==> src/rtl/dcache_l2c_req_ctrl.sv <==
// dcache_l2c_req_ctrl
// Drains MSHR misses into L2 line-fill requests, tracks requests in flight,
// buffers L2 answers in a small FIFO toward the D1 refill path, and discards
// answers that belong to requests issued before an MSHR flush.
module dcache_l2c_req_ctrl #(
    parameter int MAX_OUTSTANDING = 4,
    parameter int ANS_FIFO_DEPTH  = 2,
    parameter int LINE_ADDR_W     = 26,
    parameter int LINE_W          = 128,
    localparam int OUT_W          = $clog2(MAX_OUTSTANDING + 1)
) (
    input  logic                   clk_i,
    input  logic                   rst_i,
    input  logic                   flush_i,
    input  logic                   req_available_i,
    input  logic [LINE_ADDR_W-1:0] mshr_line_addr_i,
    input  logic                   mshr_busy_i,
    output logic                   put_wait_read_line_o,
    output logic                   l2c_req_valid_o,
    input  logic                   l2c_req_ready_i,
    output logic [LINE_ADDR_W-1:0] l2c_req_line_addr_o,
    input  logic                   l2c_ans_valid_i,
    output logic                   l2c_ans_ready_o,
    input  logic [LINE_ADDR_W-1:0] l2c_ans_line_addr_i,
    input  logic [LINE_W-1:0]      l2c_ans_line_i,
    output logic                   refill_valid_o,
    input  logic                   refill_ready_i,
    output logic [LINE_ADDR_W-1:0] refill_line_addr_o,
    output logic [LINE_W-1:0]      refill_line_o,
    output logic [OUT_W-1:0]       outstanding_o,
    output logic                   idle_o
);

    localparam int CNT_W = $clog2(ANS_FIFO_DEPTH + 1);
    localparam logic [OUT_W-1:0] MAX_OUT  = OUT_W'(MAX_OUTSTANDING);
    localparam logic [CNT_W-1:0] FULL_CNT = CNT_W'(ANS_FIFO_DEPTH);

    typedef enum logic {
        ST_IDLE  = 1'b0,
        ST_ISSUE = 1'b1
    } state_t;

    state_t                 r_state;
    state_t                 w_state_next;
    logic [LINE_ADDR_W-1:0] r_addr;
    logic [OUT_W-1:0]       r_outstanding;
    logic [OUT_W-1:0]       r_drop;
    logic [OUT_W-1:0]       w_drop_reload;

    logic [LINE_ADDR_W-1:0] r_fifo_addr [ANS_FIFO_DEPTH];
    logic [LINE_W-1:0]      r_fifo_line [ANS_FIFO_DEPTH];
    logic                   r_wr_ptr;
    logic                   r_rd_ptr;
    logic [CNT_W-1:0]       r_count;

    logic w_fire;
    logic w_req_valid;
    logic w_req_hs;
    logic w_full;
    logic w_empty;
    logic w_pop;
    logic w_ans_fire;
    logic w_push;

    assign w_full     = (r_count == FULL_CNT);
    assign w_empty    = (r_count == '0);
    assign w_pop      = !w_empty && refill_ready_i;
    assign w_req_hs   = w_req_valid && l2c_req_ready_i;
    assign w_ans_fire = l2c_ans_valid_i && l2c_ans_ready_o;
    assign w_push     = w_ans_fire && (r_drop == '0) && !flush_i;

    // A request still parked in ISSUE will be answered later, so it is
    // counted among the answers to discard after a flush.
    assign w_drop_reload = r_outstanding - OUT_W'(w_ans_fire)
                         + OUT_W'(r_state == ST_ISSUE);

    assign put_wait_read_line_o = w_fire;
    assign l2c_req_valid_o      = w_req_valid;
    assign l2c_req_line_addr_o  = r_addr;
    assign l2c_ans_ready_o      = (r_drop != '0) || !w_full || w_pop;
    assign refill_valid_o       = !w_empty;
    assign refill_line_addr_o   = w_empty ? '0 : r_fifo_addr[r_rd_ptr];
    assign refill_line_o        = w_empty ? '0 : r_fifo_line[r_rd_ptr];
    assign outstanding_o        = r_outstanding;
    assign idle_o               = (r_state == ST_IDLE) && (r_outstanding == '0)
                                && (r_drop == '0) && w_empty;

    // Request FSM state register
    always_ff @(posedge clk_i) begin
        if (rst_i) r_state <= ST_IDLE;
        else       r_state <= w_state_next;
    end

    // Request FSM: fire marks the MSHR entry in the same cycle its address is latched
    always_comb begin
        w_state_next = r_state;
        w_fire       = 1'b0;
        w_req_valid  = 1'b0;
        case (r_state)
            ST_IDLE: begin
                if (req_available_i && !mshr_busy_i && !flush_i &&
                    (r_outstanding < MAX_OUT)) begin
                    w_fire       = 1'b1;
                    w_state_next = ST_ISSUE;
                end
            end
            ST_ISSUE: begin
                w_req_valid = 1'b1;
                if (l2c_req_ready_i) w_state_next = ST_IDLE;
            end
            default: w_state_next = ST_IDLE;
        endcase
    end

    // Latch the line address of the entry being drained
    always_ff @(posedge clk_i) begin
        if (rst_i)       r_addr <= '0;
        else if (w_fire) r_addr <= mshr_line_addr_i;
    end

    // Requests in flight: up on request handshake, down on every accepted answer
    always_ff @(posedge clk_i) begin
        if (rst_i) r_outstanding <= '0;
        else       r_outstanding <= r_outstanding + OUT_W'(w_req_hs) - OUT_W'(w_ans_fire);
    end

    // Count of stale answers still to be discarded after a flush
    always_ff @(posedge clk_i) begin
        if (rst_i)                               r_drop <= '0;
        else if (flush_i)                        r_drop <= w_drop_reload;
        else if (w_ans_fire && (r_drop != '0))   r_drop <= r_drop - 1'b1;
    end

    // Answer FIFO pointers and occupancy; a flush empties it
    always_ff @(posedge clk_i) begin
        if (rst_i || flush_i) begin
            r_wr_ptr <= 1'b0;
            r_rd_ptr <= 1'b0;
            r_count  <= '0;
        end else begin
            if (w_push) r_wr_ptr <= r_wr_ptr + 1'b1;
            if (w_pop)  r_rd_ptr <= r_rd_ptr + 1'b1;
            case ({w_push, w_pop})
                2'b10:   r_count <= r_count + 1'b1;
                2'b01:   r_count <= r_count - 1'b1;
                default: r_count <= r_count;
            endcase
        end
    end

    // Answer FIFO storage; data is only observed through the occupancy gate
    always_ff @(posedge clk_i) begin
        if (w_push) begin
            r_fifo_addr[r_wr_ptr] <= l2c_ans_line_addr_i;
            r_fifo_line[r_wr_ptr] <= l2c_ans_line_i;
        end
    end

    // An answer with nothing in flight means the L2 side broke the protocol
    a_no_orphan_answer: assert property (@(posedge clk_i) disable iff (rst_i)
        (l2c_ans_valid_i && l2c_ans_ready_o) |-> (r_outstanding != '0));

    // The credit counter must stay within its configured limit
    a_credit_bound: assert property (@(posedge clk_i) disable iff (rst_i)
        r_outstanding <= MAX_OUT);

endmodule
==> config.mk <==
export PLATFORM = asap7
export DESIGN_NAME = dcache_l2c_req_ctrl
export DESIGN_NICKNAME = d
export VERILOG_FILES = /design/src/rtl/dcache_l2c_req_ctrl.sv
export SDC_FILE = /design/constraint.sdc
export NUM_CORES = 1
export LEC_CHECK = 0
export BUFFER_PORTS_ARGS = -buffer_cell BUFx2_ASAP7_75t_R
export CAP_MARGIN = 15
export CORE_ASPECT_RATIO = 1.2
export CORE_MARGIN = 1
export CORE_UTILIZATION = 56
export CORNER = WC
export DETAILED_ROUTE_END_ITERATION = 7
export PLACE_DENSITY = 0.86
export SYNTH_ARGS = -nofsm -noshare
export SYNTH_HDL_FRONTEND = slang
export SYNTH_SLANG_ARGS = --single-unit
==> constraint.sdc <==
# times in ps, capacitances in fF
create_clock -name clk_i -period 550 [get_ports clk_i]
set_input_delay 0 -clock clk_i [delete_from_list [all_inputs] [get_ports clk_i]]
set_output_delay 0 -clock clk_i [all_outputs]
set_load 5 [all_outputs]
==> results of run 1 <==
## cell type report
| cell class | instances | area, µm² | area share |
|---|---|---|---|
| Inverter | 193 | 8.46 | 0.0263 |
| Tap cell | 166 | 4.84 | 0.0150 |
| Clock inverter | 7 | 0.729 | 0.00227 |
| Sequential cell | 346 | 101 | 0.314 |
| Timing Repair Buffer | 1304 | 97.3 | 0.302 |
| Multi-Input combinational cell | 1036 | 102 | 0.316 |
| Clock buffer | 27 | 7.96 | 0.0247 |
## worst register-to-register path, stage by stage, from the launching register on
cell and delay, ps:
DFFHQNx1 118, NAND3x2 45, OA31x2 73, AND4x2 72, BUFx6f 50, BUFx3 77
NOR2x1 38, AO21x1 37, BUFx2 29
## power breakdown
group | total (mW) | internal, mW | switching [mW] | leakage [nW]
Combinational | 0.912 | 0.549 | 0.360 | 2880
Sequential | 1.19 | 1.00 | 0.191 | 1110
Clock | 0.461 | 0.248 | 0.213 | 185
## state kept, by name (all words and copies together), names as in the netlist, named ones only
register	cells
r_count	2
r_drop	3
r_fifo_line	256
l2c_req_line_addr_o	26
r_wr_ptr	1
r_state	1
outstanding_o	3
r_fifo_addr	52
r_rd_ptr	1
## layout by cell type, fill, tap and decap left out, types with 2 or more instances in the layout
cell type,synthesis,final
BUFx3,9,19
AOI211x1,2,2
NAND2x1,315,315
INVx6,0,2
INVx3,0,2
AO21x1,46,46
FAx1,2,2
AND3x1,4,4
OA21x2,156,156
INVx1,193,192
OR2x2,28,28
AND2x2,8,8
BUFx24,0,4
BUFx5,0,8
BUFx8,0,3
BUFx16f,1,17
AO21x2,110,110
INVx5,0,2
OA211x2,184,184
OR3x1,2,2
BUFx4f,8,4
NOR2x1,161,161
XNOR2x2,10,10
BUFx6f,16,18
BUFx2,260,1257
DFFHQNx1,346,345
## worst max-delay path by stage
stage / end / slack [ps] / cells past startpoint
2_1_floorplan: r_drop[2]$_SDFFE_PP0P_ / 83 / 8
3_3_place_gp: r_fifo_line[1][113]$_DFFE_PP_ / 60 / 7
3_5_place_dp: r_fifo_line[1][92]$_DFFE_PP_ / 52 / 7
4_1_cts: refill_line_addr_o[18] / 1 / 4
5_1_grt: refill_line_o[91] / -9 / 5
6_report: refill_line_o[58] / -0.3 / 5
## cell families (layout without fill, tap and decap cells)
group,after synthesis,count (layout)
buf+inv,502,1531
xor+xnor,11,11
fa+ha+maj,2,2
flops,346,346
compound gates,500,500
simple gates,523,523
## routing by layer
layer  share of wire  GRT usage
M7            0.0020    0.00120
M6           0.00028          0
M5             0.051     0.0384
M4              0.13     0.0430
M3              0.54      0.268
M2              0.28      0.253
## repair_timing
action | CTS | global route
hold buffers | 441 | 434
gates resized for setup | 0 | 2
setup buffers | 0 | 1
endpoints found under the hold margin | 344 | 225
setup endpoints to repair | 0 | 58
==> results, run 1 <==
- The flow ran to the end, but the final reports show violations.
- The checks that failed: setup timing.
- The number of pins exceeding their max-slew limit in the final report is 0.
- STA classifies the critical path startpoint as a flip-flop.
- The die height is 24.6 µm.
- The final standard cell count with taps included and fillers excluded is 3079.
- Subtracting the final worst setup slack from the clock period gives 550 ps.
- The wire length reported by the detailed router is 7110 µm.
- The count of cell types in the netlist is 30.
- For the pin with the worst max-slew slack, the measured transition is 247 ps.
- Dividing the final minimum period by the clock period gives 1.00.
- Fill cells in the final layout number 1248.
- The number of sinks driven by the clock tree is 346.
- The number of top-level design ports is 376.
- The compound-cell area share of the yosys netlist is 0.224.
- The critical path is of the reg -> out type.
- Detailed placement finished with a half-perimeter wire length of 3200 µm.
- Buffers placed on the I/O ports in this run total 375.
- The placement-stage cell area is 249 µm².
- The final-report hold violation count came to 0.
- After layout, the design draws a total of 2.57 mW.
- The per-cell via count in the routed design is 6.86.
- The effective utilization at floorplan is 0.565.
- The share of synthesized area in the top cell type comes to 0.424.
- The first TritonRoute pass finished after 6 iterations.
- The combinational family with the most area after synthesis is compound AO/OA/AOI/OAI gates.
- At the end of the flow the core is filled with cells to 0.764.
- The post-synthesis sequential area ratio is 0.424.
- The number of antenna diodes in the final layout is 0.
- In this run the static leakage power is 4180 nW.
- The most used standard cell by instance count after synthesis is DFFHQNx1.
- Setup violations remaining at the end of the flow were counted as 2.
- The max-capacitance violation count is 0.
- The startpoint identified for the worst register-to-register timing path is r_drop[0]$_SDFFE_PP0P_.
- Sorting the synthesized cells by area gives the leading types as DFFHQNx1, NAND2x1, OA211x2.
- After layout, the worst setup slack is -0.349 ps.
- The worst flop-to-flop path endpoint is r_fifo_line[1][96]$_DFFE_PP_.
- Power spread over the standard cell area amounts to 7980 nW/µm².
- Wire segments on M3 add up to 3820 µm in the final route.
- The simple-gate portion of the synthesized area is 0.193.
- The number of stages on the worst hold path is 5.
- TritonCTS built the clock tree.
- The number of clock buffers added by TritonCTS is 19.
- The final standard cell area without fillers is 322 µm².
- The floorplan has 83 rows.
- The maximum fanout along the worst path is 65.
- STA classifies the critical path endpoint as an output port.
- The largest delay contributor family on the critical path is buffers and inverters.
- The adder and majority cell fraction of the synthesized area is 0.00172.
- The total routed wire length on the M2 layer is 2020 µm.
- The critical hold path startpoint is refill_ready_i.
- The total overflow reported by the global router is 0.
- The number of nets produced by synthesis is 2074.
- The worst reg-to-reg path cell count is 8.
- The data arrival time of the worst path is 550 ps.
- Final hold analysis gives a worst-case slack of 8.27 ps.
- The slowest stage of the critical path is the DFFHQNx1 cell.
- Synthesis produced 1884 cells.
- The worst-case vdd ir drop is 0.00442 V.
- The via count of the first global-routing pass is 17300.
- For this run, the top clock speed supported by timing is 1820 MHz.
- The mean post-synth cell area is 0.126 µm².
- For the worst setup path, the data required time is 550 ps.
- The setup skew after layout is 14.1 ps.
- Ranked by instance count, the synthesized netlist is headed by DFFHQNx1, NAND2x1, BUFx2.
- The via count is 21100.
- Walking the worst path, the cells encountered are NAND2x1, BUFx5, BUFx16f, OA211x2, BUFx2.
- After detailed placement, the design holds a cell count of 2168.
- Detailed routing placed a total of 894 µm of wire on M4.
- The area growth from synthesis to layout is 35.2%.
- The synthesized flop and latch total is 346.
- After detailed routing, the average wire length per cell comes to 2.31 µm.
- The number of violations reported at the end of detailed-routing iteration 0 is 464.
- The number of nets in the finished design is 3090.
- Of the total synthesized cell area, the portion taken by XOR and XNOR cells is 0.00741.
- In this design, the stage delay of the slowest critical-path cell is 101 ps.
- The post-route antenna net violation count is 0.
- The biggest area consumer among synthesized cells is DFFHQNx1.
- The congestion estimate from routability-driven global placement came to 0.573.
- The die covers 512 µm².
- The worst setup slack before clock tree synthesis is 51.9 ps.
- In the global route stage, overall resource usage came out at 0.124.
- The post-detailed-route DRC marker count is 0.
- The count of buffer and inverter cells on the critical path is 3.
- In the final layout, the share of cells above drive strength 1 is 0.632.
- The clock network latency to the later pin of the worst-skew pair is 130 ps.
- Setup slack on the worst reg-to-reg path comes out at 3 ps.
- The first global-routing pass estimated 8520 µm of wire.
- For this run, the number of Yosys warnings is 1.
- The launch point of the critical path is r_count[0]$_SDFFE_PP0P_.
- The core region is 421 µm².
- The tightest min-delay check is of the in -> reg type.
- The die span in x is 20.8 µm.
- For this run, asynchronously set or reset flops after synthesis account for 0.
- The library cell used as clock root buffer is BUFx8.
- Entering global routing, the biggest net connects 101 pins.
- The clock transition at the registers of the reported paths is 28 ps.
- After synthesis the cells add up to 238 µm².
- The flip-flop cell with the highest count after synthesis is DFFHQNx1.
- The worst max-slew margin expressed relative to the limit is 0.229.
- The maximum level of the CTS H-tree is 1.
- After routing, the total negative slack on setup checks comes to -0.578 ps.
- The maximum clock path buffer count is 3.
(Power assumes the default switching activity.)
==> run 2, diff against run 1 <==
--- a/config.mk
+++ b/config.mk
@@ -9,10 +9,11 @@
 export CAP_MARGIN = 15
 export CORE_ASPECT_RATIO = 1.2
 export CORE_MARGIN = 1
-export CORE_UTILIZATION = 56
+export CORE_UTILIZATION = 57
 export CORNER = WC
+export CTS_BUF_LIST = BUFx8_ASAP7_75t_R
 export DETAILED_ROUTE_END_ITERATION = 7
-export PLACE_DENSITY = 0.86
+export PLACE_DENSITY = 0.87
 export SYNTH_ARGS = -nofsm -noshare
 export SYNTH_HDL_FRONTEND = slang
 export SYNTH_SLANG_ARGS = --single-unit
==> run 2 against run 1 <==
Effect of this change:
- sequential power barely moved
- clock skew shrank 5.0 ps
- final area decreased by 1.4%
- the run still ends with setup timing unresolved
- critical endpoint is now refill_line_o[80]
- utilization increased by 0.74 points
- critical path type unchanged
- highest routed layer unchanged
- fmax decreased by 5.8%
- via count shrank 1.2%
==> results, run 2 (synthesis gave the netlist of run 1 again) <==
- The clock transition at the registers of the reported paths was 22 ps (was 28 ps).
- The max-capacitance violation count is 0 (unchanged).
- Failing checks: setup timing (unchanged).
- The per-cell via count in the routed design came to 6.85 (was 6.86).
- The post-detailed-route DRC marker count was 0 (unchanged).
- The worst max-slew margin expressed relative to the limit is 0.0988 (was 0.229).
- The number of stages on the worst hold path is 5 (unchanged).
- The final cell utilization of the core is 0.771 (was 0.764).
- The number of top-level design ports is 376 (unchanged).
- The count of buffers from port buffering was 375 (unchanged).
- The count of placed standard cells including taps is 2163 (was 2168).
- The placement-stage cell area is 248 µm² (was 249 µm²).
- The register ranked first by flip-flop count is r_fifo_line (unchanged).
- The final standard cell area without fillers is 317 µm² (was 322 µm²).
- The largest net degree at the start of global routing is 104 (was 101).
- The worst reg-to-reg path cell count is 8 (unchanged).
- The full die area is 504 µm² (was 512 µm²).
- The power per cell area is 8020 nW/µm² (was 7980 nW/µm²).
- The first-pass GRT wire length was 8660 µm (was 8520 µm).
- Outcome: finished with violations (unchanged).
- The maximum fanout along the worst path came to 103 (was 65).
- The final standard cell count with taps included and fillers excluded is 3048 (was 3079).
- The post-layout total power is 2.54 mW (was 2.57 mW).
- The final sum of negative setup slack was -1274 ps (was -0.578 ps).
- The critical hold path startpoint is l2c_ans_line_i[20] (was refill_ready_i).
- The endpoint type of the worst setup path is an output port (unchanged).
- The slew of the pin with the lowest slew margin is 288 ps (was 247 ps).
- The number of fillers in the final layout was 1287 (was 1248).
- The post-route antenna net violation count is 0 (unchanged).
- The total of endpoints with negative setup slack in the final report is 69 (was 2).
- The kind of critical path is reg -> out (unchanged).
- The wire length reported by the detailed router came to 6910 µm (was 7110 µm).
- The first-pass iteration count of the detailed router was 4 (was 6).
- The post-route minimum period is 584 ps (was 550 ps).
- The worst setup slack before clock tree synthesis is 47.5 ps (was 51.9 ps).
- The clock tree from TritonCTS is done (unchanged).
- The worst-case vdd ir drop is 0.00406 V (was 0.00442 V).
- The die span in x is 20.7 µm (was 20.8 µm).
- The number of sinks driven by the clock tree is 346 (unchanged).
- The placement row count is 82 (was 83).
- The launch point of the critical path is r_count[0]$_SDFFE_PP0P_ (unchanged).
- The number of pins exceeding their max-slew limit in the final report is 0 (unchanged).
- The path with the worst hold slack has its endpoint at r_fifo_line[0][20]$_DFFE_PP_.
- The worst flop-to-flop path endpoint was r_fifo_addr[1][9]$_DFFE_PP_ (was r_fifo_line[1][96]$_DFFE_PP_).
- The final-report hold violation count came to 0 (unchanged).
- The total overflow reported by the global router is 0 (unchanged).
- The average wire length per cell after detail routing was 2.27 µm (was 2.31 µm).
- The data arrival time of the worst path is 584 ps (was 550 ps).
- The beginning of the worst register-to-register path is r_drop[1]$_SDFFE_PP0P_ (was r_drop[0]$_SDFFE_PP0P_).
- The highest attainable clock frequency is 1710 MHz (was 1820 MHz).
- The number of buffers created by CTS is 41 (was 19).
- The placer's final routability congestion estimate is 0.574 (was 0.573).
- The leakage power summed over all cells is 4050 nW (was 4180 nW).
- The die height is 24.4 µm (was 24.6 µm).
- The clock network latency to the later pin of the worst-skew pair is 119 ps (was 130 ps).
- The final worst setup slack is -34.1 ps (was -0.349 ps).
- The via count of the first global-routing pass is 17400 (was 17300).
- The detailed placement HPWL is 3190 µm (was 3200 µm).
- The startpoint type of the worst setup path is a flip-flop (unchanged).
- The ratio of final minimum period to clock period is 1.06 (was 1.00).
- The library cell used as clock root buffer is BUFx8 (unchanged).
- The total global routing track utilization is 0.129 (was 0.124).
- The path category of the worst min-delay check is in -> reg (unchanged).
- The setup skew after layout is 9.09 ps (was 14.1 ps).
- The leading cell type in the layout, fill and taps excluded is BUFx2 (unchanged).
- Most frequent cells in the layout: BUFx2, DFFHQNx1, NAND2x1 (unchanged).
- The area overhead of the layout relative to synthesis is 33.3% (was 35.2%).
- The required time at the worst-slack endpoint was 550 ps (about the same).
- The via count is 20900 (was 21100).
- The proportion of layout cells with a drive suffix above 1 came to 0.622 (was 0.632).
- The effective utilization at floorplan is 0.579 (was 0.565).
- The number of violations reported at the end of detailed-routing iteration 0 is 463 (was 464).
- The flop-to-flop setup slack came to 14 ps (was 3 ps).
- The core footprint came to 411 µm² (was 421 µm²).
- The number of nets in the finished design is 3047 (was 3090).
- The worst-case hold slack was 4.09 ps (was 8.27 ps).
- The number of flip-flops in the largest register came to 256 (unchanged).
- The maximum level of the CTS H-tree came to 2 (was 1).
- The maximum clock path buffer count is 3 (unchanged).
- The antenna cell count is 0 (unchanged).
[run 2: cell types whose count changed in the layout (fill, tap and decap cells not counted), sizes merged]
cell,delta
BUF,-44
INV,+15
[run 2: report_power, final]
part | internal (mW) | switching, mW
combinational | 0.548 | 0.354
clock | 0.237 | 0.210
sequential | 1.00 | 0.189
total | 1.79 | 0.753
[run 2: critical path, cell delays in order (launching register included)]
cell	delay, ps
DFFHQNx1	98
NAND2x1	52
BUFx6f	60
OA211x2	130
BUFx2	48
[run 2: worst max path at each step]
stage / to / slack, ps / cells past startpoint
after global placement: r_fifo_line[1][5]$_DFFE_PP_ / 60 / 7
after global routing: refill_line_o[80] / -55 / 4
final: refill_line_o[80] / -34 / 4
after detailed placement: r_fifo_line[1][22]$_DFFE_PP_ / 47 / 7
after CTS: put_wait_read_line_o / 16 / 4
after floorplan: r_drop[2]$_SDFFE_PP0P_ / 83 / 8
[run 2: timing repair]
action | 4_1_cts | 5_1_grt
setup endpoints to repair | 0 | 83
endpoints found under the hold margin | 344 | 230
setup buffers | 0 | 1
hold buffers | 447 | 367
gates resized for setup | 0 | 3
[run 2: final cells by class]
cell class                 count  area [µm²]  share of cell area
sequential                   346         101               0.318
multi-input combinational   1036         102               0.320
timing repair buffer        1239        92.1               0.290
clock inverter                22        1.06             0.00335
tap                          164        4.78              0.0151
clock buffer                  48        8.40              0.0265
inverter                     193        8.46              0.0267
[run 2: per-layer routing]
metal | GRT usage | wire length (µm)
M2 | 0.265 | 2030
M3 | 0.277 | 3610
M4 | 0.0528 | 920
M5 | 0.0327 | 342
M6 | 0 | 4
M7 | 0 | 5
